`src/rtl/stopwatch_pkg.sv`:
```
// Shared types and constants for the stopwatch front-panel controller.
package stopwatch_pkg;

  typedef enum logic [2:0] {
    ST_IDLE    = 3'd0,
    ST_RUNNING = 3'd1,
    ST_PAUSED  = 3'd2,
    ST_LAP     = 3'd3,
    ST_ALARM   = 3'd4
  } state_t;

  typedef logic [3:0] bcd_t;

  localparam bcd_t MIN_MAX   = 4'd9;
  localparam bcd_t SECT_MAX  = 4'd5;
  localparam bcd_t SECO_MAX  = 4'd9;
  localparam bcd_t TENTH_MAX = 4'd9;

  // Packed M:ST:SO.T time words used for terminal-value comparisons.
  localparam logic [15:0] ZERO_TIME = 16'h0000;
  localparam logic [15:0] FULL_TIME = {MIN_MAX, SECT_MAX, SECO_MAX, TENTH_MAX};

endpackage

```
`src/rtl/button_conditioner.sv`:
```
// Raw push-button conditioning: 2-FF synchronizer, debounce, one-shot press event.
module button_conditioner #(
  parameter int DEBOUNCE_CYCLES = 2
) (
  input  logic clk,
  input  logic reset,
  input  logic btn,
  output logic press
);

  localparam logic [3:0] CNT_LAST = 4'(DEBOUNCE_CYCLES - 1);
  localparam logic [3:0] CNT_MAX  = 4'(DEBOUNCE_CYCLES);

  logic       sync_p0;
  logic       sync_p1;
  logic [3:0] cnt;
  logic       level;
  logic       level_q;

  // Bring the asynchronous button into the clk domain.
  always_ff @(posedge clk or negedge reset) begin
    if (!reset) begin
      sync_p0 <= 1'b0;
      sync_p1 <= 1'b0;
    end else begin
      sync_p0 <= btn;
      sync_p1 <= sync_p0;
    end
  end

  // Debounced level rises on the DEBOUNCE_CYCLES-th consecutive high sample; any low clears it.
  always_ff @(posedge clk or negedge reset) begin
    if (!reset) begin
      cnt   <= 4'd0;
      level <= 1'b0;
    end else if (!sync_p1) begin
      cnt   <= 4'd0;
      level <= 1'b0;
    end else begin
      if (cnt < CNT_MAX) cnt <= cnt + 4'd1;
      if (cnt >= CNT_LAST) level <= 1'b1;
    end
  end

  // Registered rising-edge detect so a held button yields a single event.
  always_ff @(posedge clk or negedge reset) begin
    if (!reset) begin
      level_q <= 1'b0;
      press   <= 1'b0;
    end else begin
      level_q <= level;
      press   <= level & ~level_q;
    end
  end

endmodule

```
`src/rtl/stopwatch_ctrl.sv`:
```
// Front-panel controller: run/pause/lap/alarm sequencing and display selection.
module stopwatch_ctrl
  import stopwatch_pkg::*;
#(
  parameter int DEBOUNCE_CYCLES = 2,
  parameter int ALARM_CYCLES    = 30
) (
  input  logic       clk,
  input  logic       reset,
  input  logic       btn_start_stop,
  input  logic       btn_lap_clear,
  input  logic       mode_down,
  input  logic [3:0] sw_Minutes,
  input  logic [3:0] sw_SecondsTens,
  input  logic [3:0] sw_SecondsOnes,
  input  logic [3:0] sw_Tenths,
  output logic       Start,
  output logic       Stop,
  output logic       Clear,
  output logic       CountDown,
  output logic [3:0] disp_Minutes,
  output logic [3:0] disp_SecondsTens,
  output logic [3:0] disp_SecondsOnes,
  output logic [3:0] disp_Tenths,
  output logic       lap_active,
  output logic       alarm,
  output logic [2:0] state_dbg
);

  localparam int AW = $clog2(ALARM_CYCLES + 1);
  localparam logic [AW-1:0] ALARM_LOAD = AW'(ALARM_CYCLES - 1);

  state_t          state;
  state_t          state_next;
  logic            press_ss;
  logic            press_lc;
  logic            start_next;
  logic            stop_next;
  logic            clear_next;
  logic            count_down_next;
  logic            lap_active_next;
  logic            alarm_next;
  logic            lap_capture;
  logic [AW-1:0]   alarm_cnt;
  logic [AW-1:0]   alarm_cnt_next;
  logic [15:0]     live_time;
  logic [15:0]     live_q;
  logic [15:0]     lap_q;
  logic [15:0]     disp_time;
  logic            is_zero;
  logic            is_full;
  logic            terminal;
  logic            start_blocked;

  button_conditioner #(.DEBOUNCE_CYCLES(DEBOUNCE_CYCLES)) u_btn_ss (
    .clk   (clk),
    .reset (reset),
    .btn   (btn_start_stop),
    .press (press_ss)
  );

  button_conditioner #(.DEBOUNCE_CYCLES(DEBOUNCE_CYCLES)) u_btn_lc (
    .clk   (clk),
    .reset (reset),
    .btn   (btn_lap_clear),
    .press (press_lc)
  );

  assign live_time     = {sw_Minutes, sw_SecondsTens, sw_SecondsOnes, sw_Tenths};
  assign is_zero       = (live_time == ZERO_TIME);
  assign is_full       = (live_time == FULL_TIME);
  assign terminal      = ((state == ST_RUNNING) || (state == ST_LAP)) &&
                         (CountDown ? is_zero : is_full);
  // Starting a countdown that is already at zero would alarm immediately, so refuse it.
  assign start_blocked = CountDown && is_zero;

  // Next-state and next-output logic; terminal detect outranks start_stop, which outranks lap_clear.
  always_comb begin
    state_next      = state;
    start_next      = 1'b0;
    stop_next       = 1'b0;
    clear_next      = 1'b0;
    count_down_next = CountDown;
    lap_active_next = lap_active;
    alarm_next      = alarm;
    alarm_cnt_next  = alarm_cnt;
    lap_capture     = 1'b0;
    case (state)
      ST_IDLE: begin
        count_down_next = mode_down;
        if (press_ss) begin
          if (!start_blocked) begin
            start_next = 1'b1;
            state_next = ST_RUNNING;
          end
        end else if (press_lc) begin
          clear_next = 1'b1;
        end
      end
      ST_RUNNING: begin
        if (terminal) begin
          stop_next       = 1'b1;
          lap_active_next = 1'b0;
          alarm_next      = 1'b1;
          alarm_cnt_next  = ALARM_LOAD;
          state_next      = ST_ALARM;
        end else if (press_ss) begin
          stop_next  = 1'b1;
          state_next = ST_PAUSED;
        end else if (press_lc) begin
          lap_capture     = 1'b1;
          lap_active_next = 1'b1;
          state_next      = ST_LAP;
        end
      end
      ST_LAP: begin
        if (terminal) begin
          stop_next       = 1'b1;
          lap_active_next = 1'b0;
          alarm_next      = 1'b1;
          alarm_cnt_next  = ALARM_LOAD;
          state_next      = ST_ALARM;
        end else if (press_ss) begin
          stop_next       = 1'b1;
          lap_active_next = 1'b0;
          state_next      = ST_PAUSED;
        end else if (press_lc) begin
          lap_active_next = 1'b0;
          state_next      = ST_RUNNING;
        end
      end
      ST_PAUSED: begin
        count_down_next = mode_down;
        if (press_ss) begin
          if (!start_blocked) begin
            start_next = 1'b1;
            state_next = ST_RUNNING;
          end
        end else if (press_lc) begin
          clear_next = 1'b1;
          state_next = ST_IDLE;
        end
      end
      ST_ALARM: begin
        if ((alarm_cnt == '0) || press_ss || press_lc) begin
          alarm_next     = 1'b0;
          alarm_cnt_next = '0;
          state_next     = ST_IDLE;
        end else begin
          alarm_cnt_next = alarm_cnt - 1'b1;
        end
      end
      default: begin
        lap_active_next = 1'b0;
        alarm_next      = 1'b0;
        alarm_cnt_next  = '0;
        state_next      = ST_IDLE;
      end
    endcase
  end

  // State register plus registered control outputs.
  always_ff @(posedge clk or negedge reset) begin
    if (!reset) begin
      state      <= ST_IDLE;
      Start      <= 1'b0;
      Stop       <= 1'b0;
      Clear      <= 1'b0;
      CountDown  <= 1'b0;
      lap_active <= 1'b0;
      alarm      <= 1'b0;
      alarm_cnt  <= '0;
    end else begin
      state      <= state_next;
      Start      <= start_next;
      Stop       <= stop_next;
      Clear      <= clear_next;
      CountDown  <= count_down_next;
      lap_active <= lap_active_next;
      alarm      <= alarm_next;
      alarm_cnt  <= alarm_cnt_next;
    end
  end

  // Display sources: one-cycle copy of live time and the lap snapshot.
  always_ff @(posedge clk or negedge reset) begin
    if (!reset) begin
      live_q <= 16'h0000;
      lap_q  <= 16'h0000;
    end else begin
      live_q <= live_time;
      if (lap_capture) lap_q <= live_time;
    end
  end

  assign disp_time        = lap_active ? lap_q : live_q;
  assign disp_Minutes     = disp_time[15:12];
  assign disp_SecondsTens = disp_time[11:8];
  assign disp_SecondsOnes = disp_time[7:4];
  assign disp_Tenths      = disp_time[3:0];
  assign state_dbg        = state;

endmodule

```
`config.mk`:
```
export PLATFORM = ihp-sg13g2
export DESIGN_NAME = stopwatch_ctrl
export DESIGN_NICKNAME = d
export VERILOG_FILES = /design/src/rtl/stopwatch_pkg.sv /design/src/rtl/button_conditioner.sv /design/src/rtl/stopwatch_ctrl.sv
export SDC_FILE = /design/constraint.sdc
export NUM_CORES = 1
export LEC_CHECK = 0
export BUFFER_PORTS_ARGS = -buffer_cell sg13g2_buf_1
export CELL_PAD_IN_SITES_DETAIL_PLACEMENT = 1
export CELL_PAD_IN_SITES_GLOBAL_PLACEMENT = 1
export CORE_MARGIN = 20
export CORE_UTILIZATION = 46
export DETAILED_ROUTE_END_ITERATION = 10
export GPL_TIMING_DRIVEN = 0
export PLACE_DENSITY = 0.89
export SLEW_MARGIN = 10
export SYNTH_ARGS = -nofsm -noshare
export SYNTH_HDL_FRONTEND = slang
export SYNTH_HIERARCHICAL = 1
export SYNTH_SLANG_ARGS = --single-unit
```
`constraint.sdc`:
```
create_clock -name clk -period 1.8 [get_ports clk]
set_clock_uncertainty 0.1 [all_clocks]
set_input_delay 0.36 -clock clk [delete_from_list [all_inputs] [get_ports clk]]
set_output_delay 0.36 -clock clk [all_outputs]
set_load 0.005 [all_outputs]
```
### Word level (Yosys, flattened, before mapping)

Index checks and enable logic that the tools add are counted.

* bits in read-only memories: 0
* register bits: 64
* input port bits: 21
* bits in writable memories: 0
* bits in latches: 0
* memories: 0
* word-level logic and storage cells: 113

* bitwise operators: 6
* add/subtract/negate cells: 3
* $mul: 0
* muxes and demuxes: 46
* divide/modulo/power cells: 0
* reductions and logical operators: 15
* magnitude comparators: 4
* equality and inequality tests: 17
* shift operators: 0

Operators with widths (count)
* 3-bit two-way mux: 11
* 1-bit two-way mux: 24
* 16-bit == test, second input constant: 1
* 16-bit logical NOT: 1
* 16-bit two-way mux: 1
* 4-bit two-way mux: 4
* 3-bit case mux with 5 select lines: 1
* 5-bit case mux with 3 select lines: 1
* 5-bit two-way mux: 2
* 2-bit inequality test, second input constant: 5
* 4-bit by 1-bit adder with 4-bit output, second input constant: 2
* 4-bit by 1-bit >= comparator with 1-bit output, second input constant: 2
* 4-bit by 2-bit < comparator with 1-bit output, second input constant: 2
* 4-bit by 2-bit inequality test with 1-bit output, second input constant: 2
* 3-bit by 2-bit == test with 1-bit output, second input constant: 2
* 1-bit case mux with 3 select lines: 2
* 5-bit logical NOT: 1
* 5-bit AND reduction: 1
* 5-bit by 1-bit subtractor with 5-bit output, second input constant: 1
* 2-bit by 1-bit inequality test with 1-bit output, second input constant: 2
* 1-bit NOT: 4
* 4-bit AND reduction: 1
* 2-bit OR reduction: 2
* 3-bit by 1-bit == test with 1-bit output, second input constant: 1
* other kinds (11): 15

### Logic depth before layout (Yosys ltp)

Gate-level depths: netlist (run 1).

* word-level depth: 5
* mapped depth: 7
* gate-level depth less buffers: 5

### By module

The synthesis (run 1) kept the hierarchy.

By module, submodules not included
* stopwatch_ctrl: area each 3634.1 µm², cells an instance 158, times used 1
* button_conditioner: area each 551.6 µm², cells an instance 21, times used 2

### Worst setup path after synthesis (run 1)

No wires, ideal clock.

* path kind: input-to-reg
* from: in sw_SecondsOnes[3]
* to: reg lap_q[10]
* setup time: 0.122 ns
* arrival time: 1.239 ns
* stages on the path: 7
* setup slack: 0.339 ns
* cell sequence: nor4_2 -> nand4_1 -> a21o_2 -> nand4_1 -> buf_8 -> buf_16 -> mux2_1

* cells in the longest elaborated chain, start to end: 5

RTL lines
* start: declaration: RTL line stopwatch_ctrl.sv:15 `input logic [3:0] sw_SecondsOnes,`
* 16-bit == test / 16-bit logical NOT (equally long branches): RTL line stopwatch_ctrl.sv:71, stopwatch_ctrl.sv:70
* 1-bit two-way mux (*): RTL line stopwatch_ctrl.sv:73 `(CountDown ? is_zero : is_full);`
* 1-bit logical AND (*): RTL line stopwatch_ctrl.sv:72 `assign terminal = ((state == ST_RUNNING) || (state == ST_LAP)) &&`
* 1-bit two-way mux (*): RTL line stopwatch_ctrl.sv:101 `if (terminal) begin`
* 1-bit two-way mux (*): RTL line stopwatch_ctrl.sv:88 `case (state)`
* end signal: assignment: RTL line stopwatch_ctrl.sv:192 `if (lap_capture) lap_q <= live_time;`
* end: declaration: RTL line stopwatch_ctrl.sv:48 `logic [15:0] lap_q;`

Mark *: on every way between the ends. The rest lies on a longest branch, timed or not.
A chain may end at the register's enable or synchronous reset.

### Worst setup path in the final report (run 1)

* from: reg lap_active
* to: out disp_SecondsOnes[3]

* cells in the longest elaborated chain, start to end: 1

RTL lines
* start: declaration: RTL line stopwatch_ctrl.sv:25 `output logic lap_active,`
* start signal: assignment: RTL line stopwatch_ctrl.sv:179 `lap_active <= lap_active_next;`
* 16-bit two-way mux: RTL line stopwatch_ctrl.sv:196 `assign disp_time = lap_active ? lap_q : live_q;`
* end: declaration: RTL line stopwatch_ctrl.sv:23 `output logic [3:0] disp_SecondsOnes,`

No other way between the ends.

==> impl_metrics.yaml, run 1 <==
global_routing:
  grt_max_degree: 17
  antenna_found_initial: 0
  grt_overflow: 0
  grt_pass1_wl_um: 13400
  grt_pass1_vias: 1872
  grtUsageTotal_pct: 6.43
setup_path:
  cp-start-kind: "register"
  cp.required_ns: 1.34
  critPathMaxFanout: 8
  cp.arrival_ns: 1.22
  crit_type: "reg2out"
  cp-end-kind: "output pin"
synth:
  seq_area_frac_synth_pct: 66.2
  synth_nets: 221
  ys_types: 30
  syn_area_um2: 4740
  synthCells: 200
  ys_ff_latch: 64
  syn_avg_cell_area_um2: 23.7
  yosysWarnings: 5
sta:
  fmax_ghz: 0.594
  worstMarginPinSlew_ns: 0.245
  maxSlewViolCount: 0
  tns_ns: 0
  hold_viol_final: 0
  finalSetupViolations: 0
  drv_fanout: 1
  max-slew-margin-rel_pct: 90.2
  min_period_over_period_pct: 93.6
  post-route-min-period_ns: 1.68
  rsz0062_at_grt: "no"
min_path:
  hp-class: "in2reg"
placed_design:
  dp.cells: 261
  io_buffers: 45
  routabilityCongestion: 0.488
  place_hpwl_um: 6680
floorplan:
  coreArea_um2: 9950
  io_pins: 46
  die_x_um: 141
  dieArea_um2: 20000
  rows: 26
  n_tap_cell: 0
  die_y_um: 141
  initial_core_util_pct: 47.6
layout:
  mostFrequentLayoutCell: "dfrbpq_1"
  fin_nets: 306
  antenna_cells: 0
  final_cell_mix: "64 x dfrbpq_1, 63 x buf_1, 27 x mux2_1"
  area_growth_pct: 19.3
  layout-drive-gt1-share_pct: 12.0
  fillCellCount: 586
  final_cells: 283
clock_tree:
  htree_levels: 4
  clk_pin_slew_ns: 0.03
  cts-root-buf: "buf_4"
  cts_tree: "built"
  clock-sinks: 64
  clk_latency_ns: 0.33
  cts_made_buffers: 17
  clock_path_buffers: 2
routing:
  viasPerCell: 6.39
  routedWlPerCell_um: 31.2
  routed_wl_um: 8840
  drcViolationCount: 0
  drtIter0Drc: 137
  ant_nets: 0
  vias: 1808
  firstDrtPassIters: 4
run_status:
  status: "complete, but fails checks"
  violations: "max-fanout violations"
flow_run:
  maxCapViolations: 0
power_and_ir_drop:
  p_per_area_nw_per_um2: 745
  p_leak_nw: 283
  ir_worst_vdd_uv: 3950
-- cells by family after synthesis --
group | count (synthesis) | share of synthesized area, %
multiplexers | 33 | 12.9
buffers and inverters | 12 | 2.72
AND/OR/NAND/NOR | 65 | 12.4
AO/OA/AOI/OAI | 23 | 4.94
XOR/XNOR | 3 | 0.919
flip-flops | 64 | 66.2
-- state kept, by name, summed over array words and instances, names as in the netlist, 3 cells and up --
register,cells
lap_q,16
live_q,16
alarm_cnt,5
u_btn_lc/cnt,4
u_btn_ss/cnt,4
state_dbg,3
-- path summary, 6_finish.rpt --
path                              startpoint             endpoint  slack [ns]  cells past startpoint
setup / recovery                  lap_active  disp_SecondsOnes[3]        0.12                      6
hold / removal             sw_SecondsOnes[2]            live_q[6]        0.04                      1
setup reg to reg                   CountDown            lap_q[13]        0.27                      8
hold reg to reg             u_btn_ss/sync_p0     u_btn_ss/sync_p1        0.09                      0
max in group asynchronous              reset           live_q[14]        0.76                      4
min in group asynchronous              reset           live_q[15]        0.28                      2
-- through the flow --
| stage | cell area (um2) | total power, mW | worst slack [ns] | hold slack, ns | utilization, % |
|---|---|---|---|---|---|
| after global placement | 5060 | 3.12 | -0.340 | 0.0850 | 50.9 |
| after floorplan | 4740 | 2.85 | 0.339 | 0.0836 | - |
| after CTS | 5600 | 4.25 | 0.0203 | 0.00299 | 56.3 |
| final | 5650 | 4.21 | 0.116 | 0.0379 | 56.8 |
| after detailed placement | 5180 | 3.18 | -0.210 | 0.0858 | 52.0 |
| after global routing | 5650 | 4.39 | 0.00715 | 0.0131 | 56.8 |
-- synth_stat cells --
cell | instances | area (um2)
dfrbpq_1 | 64 | 3140
mux2_1 | 27 | 490
nor2_1 | 17 | 123
nand2_1 | 14 | 102
a21oi_1 | 12 | 109
inv_1 | 7 | 38.1
and2_1 | 6 | 54.4
mux2_2 | 6 | 120
nor2b_1 | 5 | 45.4
nor4_1 | 5 | 54.4
a22oi_1 | 4 | 43.4
buf_1 | 3 | 21.8
nand4_1 | 3 | 32.7
nor3_1 | 3 | 27.2
o21ai_1 | 3 | 27.2
a21o_1 | 2 | 25.4
nand2b_1 | 2 | 18.1
nand3_1 | 2 | 18.1
nor3_2 | 2 | 32.7
or2_1 | 2 | 18.1
xnor2_1 | 2 | 29.0
a21o_2 | 1 | 14.5
a221oi_1 | 1 | 14.5
buf_16 | 1 | 45.4
buf_8 | 1 | 23.6
nor4_2 | 1 | 21.8
or2_2 | 1 | 10.9
or3_1 | 1 | 12.7
or4_1 | 1 | 14.5
xor2_1 | 1 | 14.5
-- cell type report --
cell class | instances | area [um2] | area share, %
inverters | 7 | 38.1 | 0.674
repair buffers | 66 | 523 | 9.24
plain buffers | 5 | 92.5 | 1.64
multi-input cells | 124 | 1470 | 26.1
flip-flops and latches | 64 | 3140 | 55.5
clock buffers | 17 | 392 | 6.93
-- layer usage --
metal	routed length (um)	vias to the layer above	track usage (%)
Metal4	288	0	0
Metal5	0	-	0
Metal3	3220	51	8.17
Metal2	5340	841	19.0
Metal1	-	916	-
-- report_power, final --
group / switching (mW) / internal, mW / total (mW)
Sequential: 0.112 / 2.29 / 2.40
Clock: 0.373 / 0.667 / 1.04
Combinational: 0.326 / 0.446 / 0.772
Total: 0.810 / 3.40 / 4.21
-- worst max-delay path: stages, from the launching register on --
cell      delay (ns)
dfrbpq_1        0.18
buf_1           0.11
buf_8           0.11
buf_2           0.10
buf_4           0.14
mux2_1          0.17
buf_1           0.09
-- timing repair --
action / CTS / global route
hold buffers: 1 / 1
setup buffers: 0 / 3
gates resized for setup: 4 / 2
pin swaps: 0 / 1
endpoints found under the hold margin: 1 / 1
endpoints found under the setup margin: 8 / 16
Note: power is estimated with default switching activity, not from simulation.
==> run 2, diff against run 1 <==
--- a/config.mk
+++ b/config.mk
@@ -9,10 +9,10 @@
 export CELL_PAD_IN_SITES_DETAIL_PLACEMENT = 1
 export CELL_PAD_IN_SITES_GLOBAL_PLACEMENT = 1
 export CORE_MARGIN = 20
-export CORE_UTILIZATION = 46
+export CORE_UTILIZATION = 50
 export DETAILED_ROUTE_END_ITERATION = 10
 export GPL_TIMING_DRIVEN = 0
-export PLACE_DENSITY = 0.89
+export PLACE_DENSITY = 0.95
 export SLEW_MARGIN = 10
 export SYNTH_ARGS = -nofsm -noshare
 export SYNTH_HDL_FRONTEND = slang
==> constraint.sdc (replaced) <==
create_clock -name clk -period 2 [get_ports clk]
set_clock_uncertainty 0.1 [all_clocks]
set_input_delay 0.4 -clock clk [delete_from_list [all_inputs] [get_ports clk]]
set_output_delay 0.4 -clock clk [all_outputs]
set_load 0.005 [all_outputs]
==> run 2 against run 1 <==
- the run still ends with max-fanout violations unresolved
- sequential power fell by 10%
- power fell by 11%
- sequential share of layout area rose by 0.85 points
- utilization up 4.0 points
- via count decreased by 2.4%
- worst hold slack better by 0.011 ns
- global-route usage is 0.36 points higher
- routed wire length is 1.9% higher
- die area decreased by 5.8%
- final cell count down 2.1%
- largest power group unchanged
==> impl_metrics.yaml, run 2 (same netlist as run 1, synthesis figures left out) <==
run_status:
  status: "complete, but fails checks"
  violations: "max-fanout violations"
setup_path:
  slowest_stage: "mux2_1"
  critPathMaxFanout: 8
  reg2reg_to: "lap_q[6]"
  cp.required_ns: 1.50
  cp-start-kind: "register"
  r2r_slack_ns: 0.43
  r2r-start: "CountDown"
  cp-end-kind: "output pin"
  cp.arrival_ns: 1.36
  reg2regPathDepth: 7
  critPathMaxStageDelay_ns: 0.19
  crit_type: "reg2out"
  cp_cell_sequence: "buf_1, buf_2, buf_1, buf_2, mux2_1, buf_1"
  critical_path.most_common_cell: "buf_1"
floorplan:
  dieArea_um2: 18900
  initial_core_util_pct: 51.7
  die_y_um: 137
  coreArea_um2: 9160
  die_x_um: 137
  io_pins: 46
  n_tap_cell: 0
  rows: 25
placed_design:
  dp.cells: 260
  place_hpwl_um: 6500
  dpl-instance-area_um2: 5170
  pre_cts_ws_ns: -0.0117
  routabilityCongestion: 0.511
  io_buffers: 45
sta:
  finalSetupViolations: 0
  fmax_ghz: 0.537
  hold_slack_ns: 0.0491
  drv_fanout: 1
  maxSlewViolCount: 0
  rsz0062_at_grt: "no"
  worstMarginPinSlew_ns: 0.296
  post-route-min-period_ns: 1.86
  fin_ws_ns: 0.136
  max-slew-margin-rel_pct: 88.2
  hold_viol_final: 0
  min_period_over_period_pct: 93.2
power_and_ir_drop:
  p_sw_share_pct: 19.2
  ir_worst_vdd_uv: 5100
  p_clk_share_pct: 24.8
  p_int_mw: 3.05
  p_per_area_nw_per_um2: 677
  seqPwrFrac_pct: 57.3
  power_frac_comb_pct: 17.9
  p_leak_nw: 233
  p_sw_mw: 0.723
layout:
  fillCellCount: 549
  final_cell_mix: "64 x dfrbpq_1, 61 x buf_1, 27 x mux2_1"
  multiInputGateArea_um2: 1470
  final_cells: 277
  fin_nets: 300
  register_area_um2: 3140
  mostFrequentLayoutCell: "dfrbpq_1"
  layout-drive-gt1-share_pct: 11.6
  area_growth_pct: 17.5
  antenna_cells: 0
  reg.largest.list: "lap_q: 16 flops, live_q: 16 flops, alarm_cnt: 5 flops"
  fin_area_um2: 5570
clock_tree:
  clk_latency_ns: 0.33
  cts-root-buf: "buf_4"
  cts_setup_buffers: 0
  clock-sinks: 64
  clock_path_buffers: 2
  cts_made_buffers: 17
  postCtsHoldBufs: 0
  cts_tree: "built"
  clk_pin_slew_ns: 0.03
  htree_levels: 4
min_path:
  min_from: "btn_start_stop"
  hold_end: "u_btn_ss/sync_p0"
  hp-class: "in2reg"
  min_path_cells: 1
routing:
  ant_nets: 0
  dr_wl_metal4_um: 195
  vias: 1764
  drcViolationCount: 0
  viasPerCell: 6.37
  firstDrtPassIters: 4
  routedWlPerCell_um: 32.5
  wl_metal3_um: 3360
  wl_metal2_um: 5460
  routed_wl_um: 9010
  drtIter0Drc: 99
global_routing:
  grt_pass1_vias: 1921
  grt_pass1_wl_um: 13900
  grt_max_degree: 17
  grt_overflow: 0
  grtUsageTotal_pct: 6.79
  antenna_found_initial: 0
flow_run:
  maxCapViolations: 0
-- run 2: changes by cell type in the layout (fill, tap and decap cells not counted) --
cell,previous run,this run
dlygate4sd3_1,2,0
buf_4,2,1
buf_8,18,17
buf_1,63,61
-- run 2: metal layers --
| layer | GRT usage (%) | share of wire, % | up-vias |
|---|---|---|---|
| Metal1 | - | - | 907 |
| Metal2 | 19.2 | 61 | 827 |
| Metal3 | 9.07 | 37 | 30 |
| Metal4 | 0.271 | 2.2 | 0 |
| Metal5 | 0 | 0 | - |
-- run 2: how the worst max path moves through the flow --
stage	from	cells after the start	slack, ns	to
detailed placement	sw_SecondsTens[3]	9	-0.01	lap_q[6]
global placement	reset	1	-0.22	lap_q[14]
finish	lap_active	6	0.14	disp_Minutes[2]
floorplan	sw_SecondsOnes[3]	7	0.50	lap_q[10]
global route	lap_active	6	0.03	disp_SecondsTens[2]
CTS	lap_active	6	0.01	disp_Minutes[0]
-- run 2: cell type report --
cell class | instances | share of cell area, %
sequential | 64 | 56.3
inverter | 7 | 0.684
buffer | 5 | 1.63
timing repair buffer | 60 | 7.89
multi-input combinational | 124 | 26.5
clock buffer | 17 | 7.04
-- run 2: repair_timing --
action,4_1_cts,5_1_grt
endpoints found under the hold margin,0,0
cloned,0,0
endpoints found under the setup margin,8,8
resized for setup,1,1
-- run 2: critical path, delay by kind of cell (launching register included) --
family	cells	cell delay [ns]
DFF	1	0.18
muxes	1	0.19
buffers and inverters	5	0.65
-- run 2: per-stage QoR --
step	setup TNS, ns	total power, mW	utilization, %
2_1_floorplan	0	2.57	-
3_3_place_gp	-13.15	2.80	55.3
3_5_place_dp	-0.0117	2.85	56.5
4_1_cts	0	3.80	60.8
5_1_grt	0	3.91	60.8
6_report	0	3.77	60.8
-- run 2: power groups by stage --
| stage | clock network [mW] | logic (mW) | registers, mW |
|---|---|---|---|
| floorplan | 0 | 0.416 | 2.15 |
| global placement | 0 | 0.622 | 2.18 |
| detailed placement | 0 | 0.671 | 2.18 |
| CTS | 0.949 | 0.689 | 2.17 |
| global route | 0.988 | 0.740 | 2.19 |
| finish | 0.934 | 0.673 | 2.16 |
==> run 3, diff against run 2 <==
--- a/config.mk
+++ b/config.mk
@@ -13,6 +13,7 @@
 export DETAILED_ROUTE_END_ITERATION = 10
 export GPL_TIMING_DRIVEN = 0
 export PLACE_DENSITY = 0.95
+export REMOVE_ABC_BUFFERS = 1
 export SLEW_MARGIN = 10
 export SYNTH_ARGS = -nofsm -noshare
 export SYNTH_HDL_FRONTEND = slang
==> run 3 against run 2 <==
- the flow still finishes with violations (max-fanout violations)
- die area stayed put
- global-route usage is essentially flat
- utilization is 0.71 points lower
- worst hold slack improved by 0.0045 ns
- sequential cell count unchanged
- critical path depth is 2 higher
- register-to-register slack worse by 0.16 ns
- final cell count fell by 0.36%
- non-clock buffer count is 1 lower
- critical endpoint is now lap_q[15]
==> impl_metrics.yaml, run 3 (same netlist as run 1, synthesis figures left out) <==
placed_design:
  place_hpwl_um: 6430
  routabilityCongestion: 0.538
  io_buffers: 45
setup_path:
  crit_type: "in2reg"
  critPathTopFamily: "buffers and inverters"
  cp.arrival_ns: 2.01
  cp-start-kind: "input pin"
  critPathMaxStageDelay_ns: 0.28
  critPathBufInv: 3
  cp-end-kind: "register"
  r2r_slack_ns: 0.27
  cp_cell_sequence: "buf_1, nor4_2, nand4_1, a21o_2, nand4_1, buf_1, buf_1, mux2_2"
  critical_path.most_common_cell: "buf_1"
  reg2reg_to: "lap_q[15]"
  cp.required_ns: 2.11
  critPathMaxFanout: 8
  r2r-start: "CountDown"
  reg2regPathDepth: 6
  critical_path.startpoint: "sw_SecondsOnes[3]"
  slowest_stage: "buf_1"
layout:
  reg.largest.list: "lap_q: 16 flops, live_q: 16 flops, alarm_cnt: 5 flops"
  final_cell_mix: "64 x dfrbpq_1, 64 x buf_1, 27 x mux2_1"
  multiInputGateArea_um2: 1470
  layout-drive-gt1-share_pct: 10.1
  fillCellCount: 531
  register_area_um2: 3140
  antenna_cells: 0
  fin_nets: 299
  area_growth_pct: 16.2
global_routing:
  antenna_found_initial: 0
  grt_max_degree: 17
  grt_overflow: 0
  grt_pass1_vias: 1974
  grtUsageTotal_pct: 6.78
  grt_pass1_wl_um: 13800
floorplan:
  n_tap_cell: 0
  io_pins: 46
  die_y_um: 137
  coreArea_um2: 9160
  rows: 25
  initial_core_util_pct: 51.7
  dieArea_um2: 18900
  die_x_um: 137
clock_tree:
  postCtsHoldBufs: 0
  cts_tree: "built"
  cts_setup_buffers: 0
  clk_pin_slew_ns: 0.03
  htree_levels: 4
  cts.repair.resized: 0
  cts_made_buffers: 17
  clk_latency_ns: 0.33
  clock-sinks: 64
  clock_path_buffers: 2
  cts-root-buf: "buf_4"
power_and_ir_drop:
  power_mw: 3.76
  p_sw_share_pct: 19.5
  p_int_mw: 3.03
  seqPwrFrac_pct: 57.4
  ir_worst_vdd_uv: 5460
  p_clk_share_pct: 24.9
  power_frac_comb_pct: 17.7
  p_sw_mw: 0.732
  p_per_area_nw_per_um2: 684
  p_leak_nw: 241
sta:
  finalSetupViolations: 0
  max-slew-margin-rel_pct: 89.2
  rsz0062_at_grt: "no"
  hold_viol_final: 0
  maxSlewViolCount: 0
  drv_fanout: 1
  min_period_over_period_pct: 95.0
  worstMarginPinSlew_ns: 0.272
  tns_ns: 0
  post-route-min-period_ns: 1.90
  fmax_ghz: 0.526
routing:
  routed_wl_um: 8740
  ant_nets: 0
  drcViolationCount: 0
  routedWlPerCell_um: 31.6
  drtIter0Drc: 113
  viasPerCell: 6.56
  firstDrtPassIters: 4
  vias: 1811
run_status:
  status: "complete, but fails checks"
  violations: "max-fanout violations"
min_path:
  hold_end: "u_btn_lc/sync_p0"
  min_path_cells: 1
  min_from: "btn_lap_clear"
  hp-class: "in2reg"
flow_run:
  maxCapViolations: 0
-- run 3: changes by cell type in the layout (fill, tap and decap cells not counted), sizes merged --
cell  before  now
buf       82   81
-- run 3: stage by stage --
| step | std cells | setup WS, ns | utilization, % | instance area (um2) | hold slack, ns |
|---|---|---|---|---|---|
| floorplan | 195 | 0.110 | - | 4650 | 0.0836 |
| global placement | 240 | -0.453 | 54.3 | 4970 | 0.0845 |
| detailed placement | 259 | -0.190 | 55.8 | 5110 | 0.0874 |
| CTS | 276 | 0.102 | 60.1 | 5500 | 0.0461 |
| global route | 276 | 0.00850 | 60.1 | 5500 | 0.0275 |
| finish | 276 | 0.0994 | 60.1 | 5500 | 0.0536 |
-- run 3: how the worst max path moves through the flow --
| stage | cells past startpoint | endpoint | slack [ns] |
|---|---|---|---|
| 5_1_grt | 8 | lap_q[15] | 0.008 |
| 6_report | 8 | lap_q[15] | 0.1 |
| 3_3_place_gp | 6 | lap_q[2] | -0.45 |
| 2_1_floorplan | 5 | lap_q[0] | 0.11 |
| 4_1_cts | 8 | lap_q[15] | 0.10 |
| 3_5_place_dp | 8 | lap_q[15] | -0.19 |
-- run 3: cell type report --
| cell class | instances | share of cell area (%) |
|---|---|---|
| Clock buffer | 17 | 7.12 |
| Inverter | 7 | 0.692 |
| Multi-Input combinational cell | 124 | 26.8 |
| Sequential cell | 64 | 57.0 |
| Timing Repair Buffer | 64 | 8.44 |
-- run 3: worst register-to-register path, delay by kind of cell, from the launching register on --
kind	cells	stage delay, ns
and+or+nand+nor	2	0.29
AOI/OAI and AO/OA	1	0.22
DFF	1	0.21
buffers and inverters	2	0.55
muxes	1	0.23
-- run 3: layer usage --
layer	vias to the layer above	routed length, um	GRT usage (%)	part of all wire, %
Metal1	907	-	-	-
Metal2	882	4900	18.2	56
Metal3	22	3690	10.0	42
Metal4	0	142	0	1.6
Metal5	-	0	0	0
-- run 3: power by group through the flow --
| stage | registers (mW) | logic [mW] | clock network [mW] |
|---|---|---|---|
| after global routing | 2.18 | 0.737 | 1.01 |
| after CTS | 2.16 | 0.682 | 0.953 |
| after detailed placement | 2.17 | 0.662 | 0 |
| after global placement | 2.21 | 0.584 | 0 |
| final | 2.16 | 0.664 | 0.937 |
| after floorplan | 2.17 | 0.381 | 0 |
